This design was run with modified .lib files in place of the original ASAP7 PDK's. Gate delays, capacitances and power were changed (see the excerpt below), so these are not the results of the original ASAP7. The PDK's .lef, .gds and wire RC files are unchanged.

[config.mk]
export PLATFORM = asap7
export DESIGN_NAME = sr_cmd_sequencer
export DESIGN_NICKNAME = d
export VERILOG_FILES = /design/src/rtl/sr_pkg.sv /design/src/rtl/sr_cmd_sequencer.sv
export SDC_FILE = /design/constraint.sdc
export NUM_CORES = 1
export LEC_CHECK = 0
export ABC_AREA = 1
export BUFFER_PORTS_ARGS = -buffer_cell BUFx2_ASAP7_75t_R
export CAP_MARGIN = 25
export CORE_UTILIZATION = 45
export CORNER = TC
export DETAILED_ROUTE_END_ITERATION = 10
export PLACE_DENSITY = 0.7
export SYNTH_ARGS = -nofsm -noshare
export SYNTH_HDL_FRONTEND = slang
export SYNTH_SLANG_ARGS = --single-unit
export TC_NLDM_LIB_FILES = /design/modified/asap7sc7p5t_AO_RVT_TT_nldm_211120.lib /design/modified/asap7sc7p5t_INVBUF_RVT_TT_nldm_220122.lib /design/modified/asap7sc7p5t_OA_RVT_TT_nldm_211120.lib /design/modified/asap7sc7p5t_SIMPLE_RVT_TT_nldm_211120.lib /design/modified/asap7sc7p5t_SEQ_RVT_TT_nldm_220123.lib
[constraint.sdc]
# times in ps, capacitances in fF
create_clock -name clk -period 115 [get_ports clk]
set_input_delay 28.75 -clock clk [delete_from_list [all_inputs] [get_ports clk]]
set_output_delay 28.75 -clock clk [all_outputs]
set_load 1 [all_outputs]
[src/rtl/sr_pkg.sv]
// Shared definitions for the SR command sequencer:
// request opcode encoding and sequencer state enumeration.
package sr_pkg;

    localparam logic [1:0] OP_NOP = 2'b00;
    localparam logic [1:0] OP_CLR = 2'b01;
    localparam logic [1:0] OP_SET = 2'b10;
    localparam logic [1:0] OP_TGL = 2'b11;

    typedef enum logic [1:0] {
        ST_IDLE   = 2'b00,
        ST_DRIVE  = 2'b01,
        ST_SETTLE = 2'b10
    } state_t;

endpackage

[src/rtl/sr_cmd_sequencer.sv]
// Sequences set/clear/toggle commands onto a downstream asynchronous
// SR flip-flop and checks its fed-back q after a quiet settle gap.
module sr_cmd_sequencer
    import sr_pkg::*;
#(
    parameter int PULSE_LEN = 2,
    parameter int GAP       = 1
) (
    input  logic       clk,
    input  logic       reset,
    input  logic       req_valid,
    input  logic [1:0] req_op,
    output logic       req_ready,
    output logic       s,
    output logic       r,
    input  logic       fb_q,
    output logic       busy,
    output logic       done,
    output logic       err,
    input  logic       err_clr,
    output logic       shadow_q
);

    // Counters hold "cycles left minus one" so each phase ends at zero.
    localparam logic [3:0] DRIVE_LAST  = 4'(PULSE_LEN - 1);
    localparam logic [3:0] SETTLE_LAST = 4'(GAP - 1);

    state_t     state, state_n;
    logic [3:0] cnt, cnt_n;
    logic       tgt, tgt_n;
    logic       s_n, r_n, done_n, err_n, shadow_n;
    logic       sel;

    assign req_ready = (state == ST_IDLE);
    assign busy      = ~req_ready;

    always_ff @(posedge clk or posedge reset) begin
        if (reset) begin
            state    <= ST_IDLE;
            cnt      <= 4'd0;
            tgt      <= 1'b0;
            s        <= 1'b0;
            r        <= 1'b0;
            done     <= 1'b0;
            err      <= 1'b0;
            shadow_q <= 1'b0;
        end else begin
            state    <= state_n;
            cnt      <= cnt_n;
            tgt      <= tgt_n;
            s        <= s_n;
            r        <= r_n;
            done     <= done_n;
            err      <= err_n;
            shadow_q <= shadow_n;
        end
    end

    always_comb begin
        sel = ~shadow_q;
        unique case (req_op)
            OP_CLR:  sel = 1'b0;
            OP_SET:  sel = 1'b1;
            default: sel = ~shadow_q;
        endcase
    end

    always_comb begin
        state_n  = state;
        cnt_n    = cnt;
        tgt_n    = tgt;
        s_n      = 1'b0;
        r_n      = 1'b0;
        done_n   = 1'b0;
        shadow_n = shadow_q;
        err_n    = err_clr ? 1'b0 : err;
        unique case (state)
            ST_IDLE: begin
                if (req_valid) begin
                    if (req_op == OP_NOP) begin
                        done_n = 1'b1;
                    end else begin
                        tgt_n   = sel;
                        s_n     = sel;
                        r_n     = ~sel;
                        cnt_n   = DRIVE_LAST;
                        state_n = ST_DRIVE;
                    end
                end
            end
            ST_DRIVE: begin
                if (cnt == 4'd0) begin
                    cnt_n   = SETTLE_LAST;
                    state_n = ST_SETTLE;
                end else begin
                    s_n   = tgt;
                    r_n   = ~tgt;
                    cnt_n = cnt - 4'd1;
                end
            end
            ST_SETTLE: begin
                if (cnt == 4'd0) begin
                    // A fresh mismatch overrides a coincident err_clr.
                    if (fb_q != tgt)
                        err_n = 1'b1;
                    shadow_n = tgt;
                    done_n   = 1'b1;
                    state_n  = ST_IDLE;
                end else begin
                    cnt_n = cnt - 4'd1;
                end
            end
            default: begin
                state_n = ST_IDLE;
            end
        endcase
    end

endmodule

[asap7_excerpts/config.mk]
# Some lines of asap7/config.mk
# A value set with ?= is a default, which the design's own settings replace.
export DONT_USE_CELLS          = *x1p*_ASAP7* *xp*_ASAP7*
export DONT_USE_CELLS          += SDF* ICG*
export PLACE_DENSITY ?= 0.60
export MIN_ROUTING_LAYER       ?= M2
export MIN_CLK_ROUTING_LAYER   ?= M4
export MAX_ROUTING_LAYER       ?= M7
[asap7_excerpts/tech.lef]
# Some lines of asap7/lef/asap7_tech_1x_201209.lef
LAYER M2
  TYPE ROUTING ;
  DIRECTION HORIZONTAL ;
  WIDTH 0.018 ;
  PITCH 0.045 0.036 ;
END M2
LAYER M3
  TYPE ROUTING ;
  DIRECTION VERTICAL ;
  PITCH 0.036 ;
  WIDTH 0.018 ;
END M3
LAYER M4
  TYPE ROUTING ;
  DIRECTION HORIZONTAL ;
  PITCH 0.048 ;
  WIDTH 0.024 ;
END M4
LAYER M5
  TYPE ROUTING ;
  DIRECTION VERTICAL ;
  PITCH 0.048 ;
  WIDTH 0.024 ;
END M5
LAYER M6
  TYPE ROUTING ;
  DIRECTION HORIZONTAL ;
  PITCH 0.064 ;
  WIDTH 0.032 ;
END M6
LAYER M7
  TYPE ROUTING ;
  DIRECTION VERTICAL ;
  PITCH 0.064 ;
  WIDTH 0.032 ;
  TYPE ROUTING ;
  DIRECTION VERTICAL ;
END M7
# Some lines of asap7/lef/asap7sc7p5t_28_R_1x_220121a.lef
SITE asap7sc7p5t
  CLASS CORE ;
  SIZE 0.054 BY 0.270 ;
END asap7sc7p5t
[asap7_excerpts/setRC.tcl]
# Some lines of asap7/setRC.tcl
# kohm/um and fF/um, for estimates until the routed wires are extracted.
set_layer_rc -layer M2 -resistance 4.62311E-02 -capacitance 1.84542E-01
set_layer_rc -layer M3 -resistance 3.63251E-02 -capacitance 1.53955E-01
set_layer_rc -layer M4 -resistance 2.03083E-02 -capacitance 1.89434E-01
set_layer_rc -layer M5 -resistance 1.93005E-02 -capacitance 1.71593E-01
set_layer_rc -layer M6 -resistance 1.18619E-02 -capacitance 1.76146E-01
set_layer_rc -layer M7 -resistance 1.25311E-02 -capacitance 1.47030E-01
set_wire_rc -signal -resistance 3.23151E-02 -capacitance 1.73323E-01
set_wire_rc -clock -resistance 5.13971E-02 -capacitance 1.44549E-01
[asap7_excerpts/modified/cells.lib]
/* Modified .lib (not the original ASAP7 values) */
/* Excerpt of the modified library that the flow read. Cells: for some kinds of gate, the type with
   the most total area after synthesis (run 1). It also covers part of the worst setup path after
   synthesis (run 1). Some of that path's arcs have their delay table, with only the index points
   near the path's slews and loads. Further tables are examples, with their first few index points
   only. All files have the units and conditions of the first. Everything else is left out. */
/* /design/modified/asap7sc7p5t_AO_RVT_TT_nldm_211120.lib (modified) */
library (asap7sc7p5t_AO_RVT_TT_nldm_211120) {
  delay_model : table_lookup;
  capacitive_load_unit (1,ff);
  leakage_power_unit : "1pW";
  time_unit : "1ps";
  voltage_unit : "1V";
  input_threshold_pct_fall : 50;
  input_threshold_pct_rise : 50;
  nom_voltage : 0.7;
  output_threshold_pct_fall : 50;
  output_threshold_pct_rise : 50;
  slew_lower_threshold_pct_fall : 10;
  slew_lower_threshold_pct_rise : 10;
  slew_upper_threshold_pct_fall : 90;
  slew_upper_threshold_pct_rise : 90;
  lu_table_template (delay_template_7x7_x1) {
    variable_1 : input_net_transition;
    variable_2 : total_output_net_capacitance;
  }
  cell (AOI21x1_ASAP7_75t_R) {
    area : 0.11664;
    leakage_power () {
      value : 88.8713;
    }
    pin (Y) {
      direction : output;
      function : "(!A1 * !B) + (!A2 * !B)";
      timing () {
        related_pin : "A1";
        timing_sense : negative_unate;
        timing_type : combinational;
        cell_rise (delay_template_7x7_x1) {
          index_1 ("5, 10, 20");
          index_2 ("0.36, 0.72, 1.44");
          values ( \
            "6.00351, 7.12625, 9.28356", \
            "6.91989, 8.03197, 10.2022", \
            "8.28718, 9.62593, 12.0376" \
          );
        }
      }
    }
    pin (A1) {
      direction : input;
      capacitance : 1.01239;
    }
    pin (A2) {
      direction : input;
      capacitance : 0.876593;
    }
    pin (B) {
      direction : input;
      capacitance : 1.03228;
    }
  }
}
/* /design/modified/asap7sc7p5t_INVBUF_RVT_TT_nldm_220122.lib (modified) */
library (asap7sc7p5t_INVBUF_RVT_TT_nldm_211120) {
  lu_table_template (delay_template_7x7_x1) {
    variable_1 : input_net_transition;
    variable_2 : total_output_net_capacitance;
  }
  power_lut_template (power_template_7x7_x1) {
    variable_1 : input_transition_time;
    variable_2 : total_output_net_capacitance;
  }
  cell (BUFx6f_ASAP7_75t_R) {
    area : 0.1458;
    leakage_power () {
      value : 167.802;
    }
    pin (Y) {
      direction : output;
      function : "A";
      timing () {
        related_pin : "A";
        timing_sense : positive_unate;
        timing_type : combinational;
        cell_rise (delay_template_7x7_x1) {
          index_1 ("5, 10, 20");
          index_2 ("2.88, 5.76");
          values ( \
            "8.51956, 9.92403", \
            "9.52354, 10.9251", \
            "11.4408, 12.8367" \
          );
        }
      }
    }
    pin (A) {
      direction : input;
      capacitance : 1.05853;
    }
  }
  cell (INVx1_ASAP7_75t_R) {
    area : 0.04374;
    leakage_power () {
      value : 41.9502;
    }
    pin (Y) {
      direction : output;
      function : "!A";
      timing () {
        related_pin : "A";
        timing_sense : negative_unate;
        timing_type : combinational;
        cell_rise (delay_template_7x7_x1) {
          index_1 ("5, 10");
          index_2 ("0.72, 1.44");
          values ( \
            "3.79893, 5.41269", \
            "4.78465, 6.38875" \
          );
        }
      }
      internal_power () {
        related_pin : "A";
        rise_power (power_template_7x7_x1) {
          index_1 ("5, 10");
          index_2 ("0.72, 1.44");
          values ( \
            "0.117929, 0.121014", \
            "0.11275, 0.115661" \
          );
        }
      }
    }
    pin (A) {
      direction : input;
      capacitance : 0.551736;
    }
  }
}
/* /design/modified/asap7sc7p5t_OA_RVT_TT_nldm_211120.lib (modified) */
library (asap7sc7p5t_OA_RVT_TT_nldm_211120) {
  lu_table_template (delay_template_7x7_x1) {
    variable_1 : input_net_transition;
    variable_2 : total_output_net_capacitance;
  }
  power_lut_template (power_template_7x7_x1) {
    variable_1 : input_transition_time;
    variable_2 : total_output_net_capacitance;
  }
  cell (OAI21x1_ASAP7_75t_R) {
    area : 0.11664;
    leakage_power () {
      value : 84.051;
    }
    pin (Y) {
      direction : output;
      function : "(!A1 * !A2) + (!B)";
      timing () {
        related_pin : "A2";
        timing_sense : negative_unate;
        timing_type : combinational;
        cell_rise (delay_template_7x7_x1) {
          index_1 ("10, 20, 40");
          index_2 ("0.72, 1.44");
          values ( \
            "7.48218, 9.30234", \
            "9.06131, 11.0136", \
            "11.3734, 13.7036" \
          );
        }
      }
      internal_power () {
        related_pin : "B";
        when : "(!A1 * A2)";
        rise_power (power_template_7x7_x1) {
          index_1 ("5, 10, 20");
          index_2 ("0.72, 1.44");
          values ( \
            "0.306014, 0.309301", \
            "0.297101, 0.303053", \
            "0.293227, 0.294967" \
          );
        }
      }
    }
    pin (A1) {
      direction : input;
      capacitance : 1.13465;
    }
    pin (A2) {
      direction : input;
      capacitance : 0.971547;
    }
    pin (B) {
      direction : input;
      capacitance : 1.2757;
    }
  }
}
/* /design/modified/asap7sc7p5t_SIMPLE_RVT_TT_nldm_211120.lib (modified) */
library (asap7sc7p5t_SIMPLE_RVT_TT_nldm_211120) {
  lu_table_template (delay_template_7x7_x1) {
    variable_1 : input_net_transition;
    variable_2 : total_output_net_capacitance;
  }
  cell (AND2x2_ASAP7_75t_R) {
    area : 0.08748;
    leakage_power () {
      value : 122.825;
    }
    pin (Y) {
      direction : output;
      function : "(A * B)";
      timing () {
        related_pin : "A";
        timing_sense : positive_unate;
        timing_type : combinational;
        cell_rise (delay_template_7x7_x1) {
          index_1 ("5, 10, 20");
          index_2 ("1.44, 2.88, 5.76");
          values ( \
            "10.9881, 13.0143, 16.5346", \
            "11.673, 13.6931, 17.227", \
            "12.9784, 14.9951, 18.5199" \
          );
        }
      }
    }
    pin (A) {
      direction : input;
      capacitance : 0.618657;
    }
    pin (B) {
      direction : input;
      capacitance : 0.673692;
    }
  }
  cell (NAND2x1_ASAP7_75t_R) {
    area : 0.08748;
    leakage_power () {
      value : 60.2154;
    }
    pin (Y) {
      direction : output;
      function : "(!A) + (!B)";
      timing () {
        related_pin : "B";
        timing_sense : negative_unate;
        timing_type : combinational;
        cell_rise (delay_template_7x7_x1) {
          index_1 ("20, 40");
          index_2 ("2.88, 5.76");
          values ( \
            "13.8174, 20.8317", \
            "18.2306, 25.5079" \
          );
        }
      }
    }
    pin (A) {
      direction : input;
      capacitance : 1.22783;
    }
    pin (B) {
      direction : input;
      capacitance : 1.22801;
    }
  }
  cell (NOR2x1_ASAP7_75t_R) {
    area : 0.08748;
    leakage_power () {
      value : 38.5695;
    }
    pin (Y) {
      direction : output;
      function : "(!A * !B)";
    }
    pin (A) {
      direction : input;
      capacitance : 1.06144;
    }
    pin (B) {
      direction : input;
      capacitance : 1.07821;
    }
  }
  cell (NOR2x2_ASAP7_75t_R) {
    area : 0.1458;
    pin (Y) {
      direction : output;
      function : "(!A * !B)";
      timing () {
        related_pin : "B";
        timing_sense : negative_unate;
        timing_type : combinational;
        cell_fall (delay_template_7x7_x1) {
          index_1 ("10, 20, 40, 80");
          index_2 ("5.76, 11.52, 23.04");
          values ( \
            "9.57023, 15.0692, 25.9704", \
            "11.6096, 17.0741, 27.9591", \
            "15.2788, 21.2324, 32.0688", \
            "20.4646, 28.3546, 40.562" \
          );
        }
      }
    }
    pin (A) {
      direction : input;
      capacitance : 2.04664;
    }
    pin (B) {
      direction : input;
      capacitance : 2.17388;
    }
  }
  cell (OR3x1_ASAP7_75t_R) {
    area : 0.08748;
    leakage_power () {
      value : 63.2234;
    }
    pin (Y) {
      direction : output;
      function : "(A) + (B) + (C)";
    }
    pin (A) {
      direction : input;
      capacitance : 0.768962;
    }
    pin (B) {
      direction : input;
      capacitance : 0.718981;
    }
    pin (C) {
      direction : input;
      capacitance : 0.719352;
    }
  }
  cell (OR3x2_ASAP7_75t_R) {
    area : 0.10206;
    pin (Y) {
      direction : output;
      function : "(A) + (B) + (C)";
      timing () {
        related_pin : "A";
        timing_sense : positive_unate;
        timing_type : combinational;
        cell_fall (delay_template_7x7_x1) {
          index_1 ("10, 20");
          index_2 ("2.88, 5.76");
          values ( \
            "20.0925, 23.6023", \
            "21.4659, 24.978" \
          );
        }
      }
    }
    pin (A) {
      direction : input;
      capacitance : 0.768898;
    }
    pin (B) {
      direction : input;
      capacitance : 0.716446;
    }
    pin (C) {
      direction : input;
      capacitance : 0.754611;
    }
  }
  cell (TIEHIx1_ASAP7_75t_R) {
    area : 0.04374;
    leakage_power () {
      value : 0.455953;
    }
    pin (H) {
      direction : output;
      function : "1";
    }
  }
  cell (XNOR2x2_ASAP7_75t_R) {
    area : 0.16038;
    leakage_power () {
      value : 106.442;
    }
    pin (Y) {
      direction : output;
      function : "(A * B) + (!A * !B)";
      timing () {
        related_pin : "A";
        timing_sense : positive_unate;
        timing_type : combinational;
        when : "B";
        cell_rise (delay_template_7x7_x1) {
          index_1 ("5, 10, 20");
          index_2 ("1.44, 2.88");
          values ( \
            "19.6628, 22.9812", \
            "20.6995, 24.0175", \
            "22.7182, 26.0251" \
          );
        }
      }
    }
    pin (A) {
      direction : input;
      capacitance : 0.855936;
    }
    pin (B) {
      direction : input;
      capacitance : 0.827506;
    }
  }
}
/* /design/modified/asap7sc7p5t_SEQ_RVT_TT_nldm_220123.lib (modified) */
library (asap7sc7p5t_SEQ_RVT_TT_nldm_220123) {
  lu_table_template (delay_template_7x7) {
    variable_1 : input_net_transition;
    variable_2 : total_output_net_capacitance;
  }
  power_lut_template (passive_power_template_7x1) {
    variable_1 : input_transition_time;
  }
  cell (DFFASRHQNx1_ASAP7_75t_R) {
    area : 0.37908;
    leakage_power () {
      value : 210.645;
    }
    pin (QN) {
      direction : output;
      function : "IQN";
      timing () {
        related_pin : "CLK";
        timing_sense : non_unate;
        timing_type : rising_edge;
        cell_fall (delay_template_7x7) {
          index_1 ("5, 10");
          index_2 ("1.44, 2.88, 5.76");
          values ( \
            "37.7865, 43.6905, 52.4194", \
            "38.9076, 44.8145, 53.5434" \
          );
        }
      }
    }
    pin (CLK) {
      direction : input;
      capacitance : 0.444383;
      internal_power () {
        when : "(!D * !RESETN * !SETN * !QN)";
        rise_power (passive_power_template_7x1) {
          index_1 ("5, 10, 20");
          values ( \
            "0.400521, 0.396162, 0.388842" \
          );
        }
      }
    }
    pin (D) {
      direction : input;
      capacitance : 0.539212;
    }
    pin (RESETN) {
      direction : input;
      capacitance : 0.710198;
    }
    pin (SETN) {
      direction : input;
      capacitance : 1.03627;
    }
    ff (IQN,IQNN) {
      clear : "!SETN";
      clocked_on : "CLK";
      next_state : "!D";
      preset : "!RESETN";
    }
  }
}
Results with the modified .lib:
; ---- Use of the excerpt's cells after synthesis (run 1)
[synth_cells_by_type]
columns = cell, count, area_um2
row1 = DFFASRHQNx1, 12, 4.549
row2 = OAI21x1, 11, 1.283
row3 = INVx1, 16, 0.700
row4 = AOI21x1, 5, 0.583
row5 = NOR2x1, 6, 0.525
row6 = NAND2x1, 5, 0.437
row7 = OR3x1, 4, 0.350
row8 = BUFx6f, 2, 0.292
row9 = NOR2x2, 2, 0.292
row10 = AND2x2, 2, 0.175
row11 = XNOR2x2, 1, 0.160
row12 = OR3x2, 1, 0.102
row13 = TIEHIx1, 1, 0.044
row14 = types not in the excerpt (9), 11, 1.254
row15 = total, 79, 10.745

; ---- Worst setup path after synthesis (run 1), arc by arc
; Ideal clock, no wire load.
[synth_path_start]
path_type = flip-flop to flip-flop
launch_clk_at_ps = 0.0
[synth_path_arcs]
columns = cell, pins, edges, input_slew_ps, load_fF, cell_delay_ps
row1 = DFFASRHQNx1, CLK->QN, rise->fall, 0.0, 4.07, 46.2
row2 = NAND2x1, B->Y, fall->rise, 29.7, 4.12, 19.0
row3 = NOR2x2, B->Y, rise->fall, 26.8, 7.62, 14.7
row4 = OR3x2, A->Y, fall->fall, 18.4, 3.22, 21.7
row5 = OAI21x1, A2->Y, fall->rise, 11.0, 0.54, 7.2
[synth_capture]
arrival_time_ps = 108.7
t_required_ps = 102.4
setup_slack_ps = -6.3

Results with the modified .lib:
==> results of run 1 <==
[registers in the layout, indices dropped and copies added, names as in the netlist]
signal and cells:
cnt 4, tgt 1, shadow_q 1, err 1
state 2, done 1, s 1, r 1
[cell type report]
class                   count  share of cell area
clock buffers               4              0.0229
inverters                  17              0.0538
multi-input cells          46               0.343
flip-flops and latches     12               0.311
well taps                  34              0.0678
tie cells                  12              0.0359
repair buffers             29               0.166
[where the power goes]
part	total [mW]	switching, mW	leakage [nW]	internal [mW]
sequential	0.281	0.0283	1.40	0.253
combinational	0.509	0.264	4.35	0.245
clock	0.0834	0.0411	0.140	0.0423
total	0.874	0.333	5.89	0.540
[through the flow]
step | utilization | instance area (sq um) | hold WS (ps) | power [mW]
final | 0.656 | 14.6 | 9.26 | 0.874
after global routing | 0.656 | 14.6 | 8.10 | 0.904
after CTS | 0.643 | 14.3 | 8.90 | 0.858
after detailed placement | 0.615 | 13.7 | 35.2 | 0.750
after global placement | 0.615 | 13.7 | 34.8 | 0.746
after floorplan | - | 11.2 | 25.7 | 0.657
[timing repair]
item	in CTS	in global routing
endpoints found under the setup margin	3	12
resized for setup	2	1
setup buffers	3	3
pin swaps	2	2
endpoints found under the hold margin	0	0
[cells in the mapped netlist]
library cell  number  share of area
NAND2x1            5          0.041
OAI22x1            1          0.014
BUFx3              1         0.0081
XOR2x2             1          0.015
XNOR2x2            1          0.015
AND2x2             2          0.016
OR3x2              1         0.0095
NOR2x2             2          0.027
BUFx6f             2          0.027
DFFASRHQNx1       12           0.42
AND2x4             1          0.014
OR3x1              4          0.033
AOI21x1            5          0.054
NOR2x1             6          0.049
TIEHIx1            1         0.0041
OA21x2             1         0.0095
AND3x1             2          0.016
INVx2              1         0.0054
INVx1             16          0.065
AO21x1             1         0.0081
NAND2x2            2          0.027
OAI21x1           11           0.12
[layer usage]
metal | up-vias | global-route usage | wire length, um
M1 | 312 | - | -
M2 | 391 | 0.115 | 73
M3 | 42 | 0.0917 | 92
M4 | 11 | 0.0206 | 15
M5 | 0 | 0.0236 | 8
M6 | 0 | 0 | 0
M7 | - | 0 | 0
[worst paths after layout]
| path | end | slack (ps) | depth (start not counted) |
|---|---|---|---|
| setup / recovery | busy | -8 | 4 |
| hold / removal | err | 9 | 2 |
| setup reg to reg | cnt[2] | -7 | 8 |
| hold reg to reg | err | 36 | 1 |
| max in group asynchronous | shadow_q | 87 | 2 |
| min in group asynchronous | cnt[2] | 17 | 2 |
[critical path, delay by kind of cell, from the launching register on]
family / cells / cell delay (ps)
AND/OR/NAND/NOR: 1 / 10
flip-flops: 1 / 38
buffers and inverters: 3 / 23
[cell families after synthesis]
group	Yosys count
xor+xnor	2
compound gates	19
buf+inv	20
other cells	1
flops	12
simple gates	25
==> metrics, run 1 <==
Critical Path Start Type=register; post-DR wirelength/cell=1.23 um; # setup viols final=7; result of the run=complete, but fails checks; crit end category=output pin; Slew Limit Fails=0; Synth Area per Inst=0.136 sq um; adder-cell area share of the yosys netlist=0; ant diodes=0; PD cells=roughly 60000 nW/um^2; # H-tree levels=1; Max IR drop VDD=slightly above 0.02 V; crit-path max cell delay=38 ps; sequential element share of the synthesized area=0.423; Crit Reg-Reg Startpoint=state[0]; num rows=17; worst skew pair latency=roughly 23 ps; FMAX=8.15 GHz; Die ar.=around 47 sq um; CTS root buf=BUFx2; failing checks=negative setup slack; Synth Instances=a little under 80; drt via density=about 4.9; HPWL Detailed=roughly 140 um; Post-Route WL=around 190 um; RSZ-0062 raised after global routing=true; area occupied by multi-input gates=~5.0 sq um; critical path class=reg -> out; pre-CTS setup slack=2.44 ps; Longest Clk Path Bufs=2; Slew headroom=0.826; Ys Warns=1; 1st-pass router iterations=2; ratio of cells with drive above 1 in the final layout=0.392; post-synthesis compound-gate area fraction=0.205; total CTS buffers=3; I/O pins=14; Critical Path AT=between 90 and 100 ps; CP cell instances=BUFx6f, AND2x4, INVx2, BUFx3; via count=around 760; Final Cycle Share=1.07; XOR/XNOR Fraction of Synth Area=0.0299; most frequent cells in the layout=16 x BUFx3, 15 x BUFx2, 14 x INVx1, 12 x DFFASRHQNx1, 12 x TIEHIx1; DRC Markers=0; Total GRT Usage=0.0508; Die X-Extent=approximately 6.9 um; Core ar.=22.3 sq um; min-delay src=err_clr; area grow syn2layout=36.1%; Final WS setup=-7.71 ps; largest net degree at the start of global routing=13; Initial Utilization=0.482; Slew @ Worst Pin=between 50 and 60 ps; slowest CP cell=DFFASRHQNx1; TritonCTS clock tree=done; Hold Crit Class=in -> reg; CP max FO=3; register area=approximately 4.5 sq um; final hold vios=0; placed cell count=144; PortBufs=13; Syn Std Cell Area=between 10 and 15 sq um; leading cell type in the layout, fill and taps excluded=BUFx3; antenna viol nets, final=0; required time of the critical path=~86 ps; area fraction in and, or, nand and nor cells after synthesis=0.232; CTS hold repair buffers=0; Post-Layout Cell Count=approximately 150; first-pass GRT wire length=a little over 300 um; DR iter-0 viols=15; Max Cap Viol=0; chip height=around 7 um; vias in the first global route=about 700; largest family of logic cells by synthesized area=simple AND/OR/NAND/NOR gates; minimum clock period=123 ps; Sink Count=12; Worst-path clk slew=roughly 14 ps; post-route setup TNS=-34.6 ps; Distinct cells, synth=22; Nets=128; clock skew=between 1 and 1.5 ps; Synth Register Bits=12; crit path launch=state[0]; leak pwr=just under 6 nW; GRT overflow=0; fill cell count=~110; RD Place Congestion=~0.47
No activity file was read; power rests on OpenSTA's default activity.
==> run 2: changes to the inputs <==
--- a/config.mk
+++ b/config.mk
@@ -5,13 +5,13 @@
 export SDC_FILE = /design/constraint.sdc
 export NUM_CORES = 1
 export LEC_CHECK = 0
-export ABC_AREA = 1
 export BUFFER_PORTS_ARGS = -buffer_cell BUFx2_ASAP7_75t_R
-export CAP_MARGIN = 25
+export CAP_MARGIN = 20
 export CORE_UTILIZATION = 45
 export CORNER = TC
 export DETAILED_ROUTE_END_ITERATION = 10
 export PLACE_DENSITY = 0.7
+export SETUP_SLACK_MARGIN = 10.0
 export SYNTH_ARGS = -nofsm -noshare
 export SYNTH_HDL_FRONTEND = slang
 export SYNTH_SLANG_ARGS = --single-unit
Results with the modified .lib:
==> run 2 against run 1 <==
The run still ends with negative setup slack unresolved. Clock power decreased by 22%. Combinational power increased by 29%. Global-route usage increased by 1.8 points. Power increased by 15%. Sequential share of layout area decreased by 2.3 points. Register-to-register slack got worse by 3 ps. Clock skew increased by 0.079 ps. Hold slack improved by 0.76 ps. Die area decreased by 1.4%. Clock-buffer cell count decreased by 1. Fmax decreased by 3.1%. Critical endpoint is now req_ready.
==> metrics, run 2 <==
worst skew pair latency=23 ps (about the same); leak pwr=6.78 nW (was 5.89 nW); crit-path max cell delay=41 ps (was 38 ps); clock share of power=0.065 (was 0.095); sequential element share of the synthesized area=0.432 (was 0.423); final hold vios=0 (unchanged); placed inst area=13.3 sq um (was 13.7 sq um); most frequent cells in the layout=23 x BUFx3, 13 x INVx1, 13 x BUFx2, 12 x DFFASRHQNx1, 12 x TIEHIx1 (was 16 x BUFx3, 15 x BUFx2, 14 x INVx1, 12 x DFFASRHQNx1, 12 x TIEHIx1); via count=838 (was 756); ratio of cells with drive above 1 in the final layout=0.516 (was 0.392); Final WS setup=-11.6 ps (was -7.71 ps); CTS root buf=BUFx2 (unchanged); GRT overflow=0 (unchanged); post-DR wirelength/cell=1.44 um (was 1.23 um); Critical Path AT=98 ps (was 94 ps); Initial Utilization=0.477 (was 0.482); biggest regs=cnt x4, state x2 (unchanged); final instance area=15.8 sq um (was 14.6 sq um); ant diodes=0 (unchanged); Critical Path Start Type=register (unchanged); post-route setup TNS=-64.8 ps (was -34.6 ps); post-synthesis async set-or-reset flop share=1.00 (unchanged); RD Place Congestion=0.485 (was 0.467); result of the run=complete, but fails checks (unchanged); top cell type's share of synthesized area=0.432 (was 0.423); switch share=0.343 (was 0.381); area grow syn2layout=50.0% (was 36.1%); Max Cap Viol=0 (unchanged); CTS hold repair buffers=0 (unchanged); top cells by area, synth=DFFASRHQNx1 43%, INVx1 7.1%, AO32x1 4.4% (was DFFASRHQNx1 42%, OAI21x1 12%, INVx1 6.5%); 1st-pass router iterations=3 (was 2); placed cell count=137 (was 144); Total GRT Usage=0.0689 (was 0.0508); Slew Limit Fails=0 (unchanged); PortBufs=13 (unchanged); CP max FO=4 (was 3); RSZ-0062 raised after global routing=true (unchanged); clock skew=1.51 ps (was 1.44 ps); cell accounting for the most synthesized area=DFFASRHQNx1 (unchanged); DRC Markers=0 (unchanged); top-count cell post-synth=INVx1 (unchanged); Slew @ Worst Pin=53.1 ps (was 55.7 ps); Syn Std Cell Area=10.5 sq um (was 10.7 sq um); Die X-Extent=6.84 um (was 6.89 um); FMAX=7.90 GHz (was 8.15 GHz); power share of the sequential group=0.280 (was 0.322); critical path class=reg -> out (unchanged); total CTS buffers=3 (unchanged); Slew headroom=0.834 (was 0.826); I/O pins=14 (unchanged); CP cell instances=BUFx6f, NAND2x2, INVx2, BUFx3 (was BUFx6f, AND2x4, INVx2, BUFx3); first-pass GRT wire length=366 um (was 305 um); crit end category=output pin (unchanged); # setup viols final=10 (was 7); Ys Warns=1 (unchanged); required time of the critical path=86 ps (about the same); Synth Instances=75 (was 79); Post-Layout Cell Count=158 (was 154); Final Cycle Share=1.10 (was 1.07); chip height=6.84 um (was 6.89 um); drt via density=5.30 (was 4.91); leading cell type in the layout, fill and taps excluded=BUFx3 (unchanged); DR iter-0 viols=20 (was 15); vias in the first global route=824 (was 692); Hold Crit Class=in -> reg (unchanged); antenna viol nets, final=0 (unchanged); Die ar.=46.7 sq um (was 47.4 sq um); Reg with most FFs=cnt (unchanged); Distinct cells, synth=29 (was 22); minimum clock period=127 ps (was 123 ps); Synth Register Bits=12 (unchanged); HPWL Detailed=149 um (was 139 um); Sink Count=12 (unchanged); # H-tree levels=1 (unchanged); Worst Hold Slack=10.0 ps (was 9.26 ps); Post-Route WL=228 um (was 189 um); slowest CP cell=DFFASRHQNx1 (unchanged); top cells by count, synth=17 x INVx1, 12 x DFFASRHQNx1, 4 x AO32x1, 4 x BUFx2 (was 16 x INVx1, 12 x DFFASRHQNx1, 11 x OAI21x1); failing checks=negative setup slack (unchanged); Worst-path clk slew=12 ps (was 14 ps); Sw Pwr=343 uW (was 333 uW); Longest Clk Path Bufs=2 (unchanged); largest net degree at the start of global routing=13 (unchanged); Nets=133 (was 128); Synth Area per Inst=0.140 sq um (was 0.136 sq um); TritonCTS clock tree=done (unchanged); Core ar.=22.1 sq um (was 22.3 sq um); Max IR drop VDD=0.0203 V (was 0.0208 V); combinational share of power=0.656 (was 0.583); top_reg_cell synth=DFFASRHQNx1 (unchanged); total power=1.00 mW (was 874 uW); fill cell count=101 (was 111); PD cells=63500 nW/um^2 (was 59700 nW/um^2); num rows=17 (unchanged); max reg flops=4 (unchanged); cell-internal power=659 uW (was 540 uW)
-- run 2: cell count changes after synthesis, sizes merged, moves of 3 or more --
cell,previous run,this run
OR3,5,0
OAI21,11,1
AND4,0,3
BUF,3,7
NAND2,7,3
AO32,0,4
NOR2,8,3
-- run 2: logic make-up after synthesis --
kind of cell | after synthesis | synth area share
buf+inv | 25 | 0.151
compound gates | 19 | 0.226
simple gates | 15 | 0.143
flops | 12 | 0.432
xor+xnor | 2 | 0.0319
fa+ha+maj | 1 | 0.0125
other cells | 1 | 0.00416
-- run 2: area by class of cell --
type	count	area, sq um	share of cell area
clock buffers	3	0.219	0.0139
inverters	18	0.889	0.0563
multi-input cells	37	4.56	0.289
flip-flops and latches	12	4.55	0.288
well taps	34	0.991	0.0628
tie cells	12	0.525	0.0332
repair buffers	42	4.05	0.257
-- run 2: worst paths after layout --
check                          from   endpoint  slack [ps]  cells after the start
setup reg to reg           state[1]     cnt[2]         -10                      5
hold / removal              err_clr        err          10                      2
max in group asynchronous     reset   state[0]          88                      2
min in group asynchronous     reset          s          17                      2
setup / recovery           state[1]  req_ready         -12                      4
hold reg to reg              cnt[3]     cnt[3]          44                      2
-- run 2: repair_timing --
action,in CTS,in global routing
gates resized for setup,20,1
setup buffers,13,5
pin swaps,11,5
setup endpoints to repair,16,16
-- run 2: worst max-delay path: cells and delay by family (launching register included) --
family	cells	cell delay [ps]
simple gates	1	7
buf+inv	3	26
flops	1	41
-- run 2: power by group through the flow --
stage	registers, mW	logic [mW]	clock network [mW]
6_report	0.280	0.657	0.0648
3_5_place_dp	0.287	0.444	0
4_1_cts	0.282	0.621	0.0652
5_1_grt	0.284	0.679	0.0699
2_1_floorplan	0.278	0.357	0
3_3_place_gp	0.285	0.442	0
-- run 2: per-stage QoR --
stage	utilization	worst slack, ps
after floorplan	-	-11.4
after global placement	0.601	-0.929
after detailed placement	0.601	-0.918
after CTS	0.695	-14.1
after global routing	0.716	-15.0
final	0.716	-11.6
-- run 2: routing by layer --
metal,wire length (um),up-vias,part of all wire,global-route usage
M1,-,331,-,-
M5,12,0,0.053,0.0371
M3,110,54,0.48,0.132
M7,0,-,0,0
M2,78,441,0.34,0.145
M4,27,12,0.12,0.0257
M6,0,0,0,0
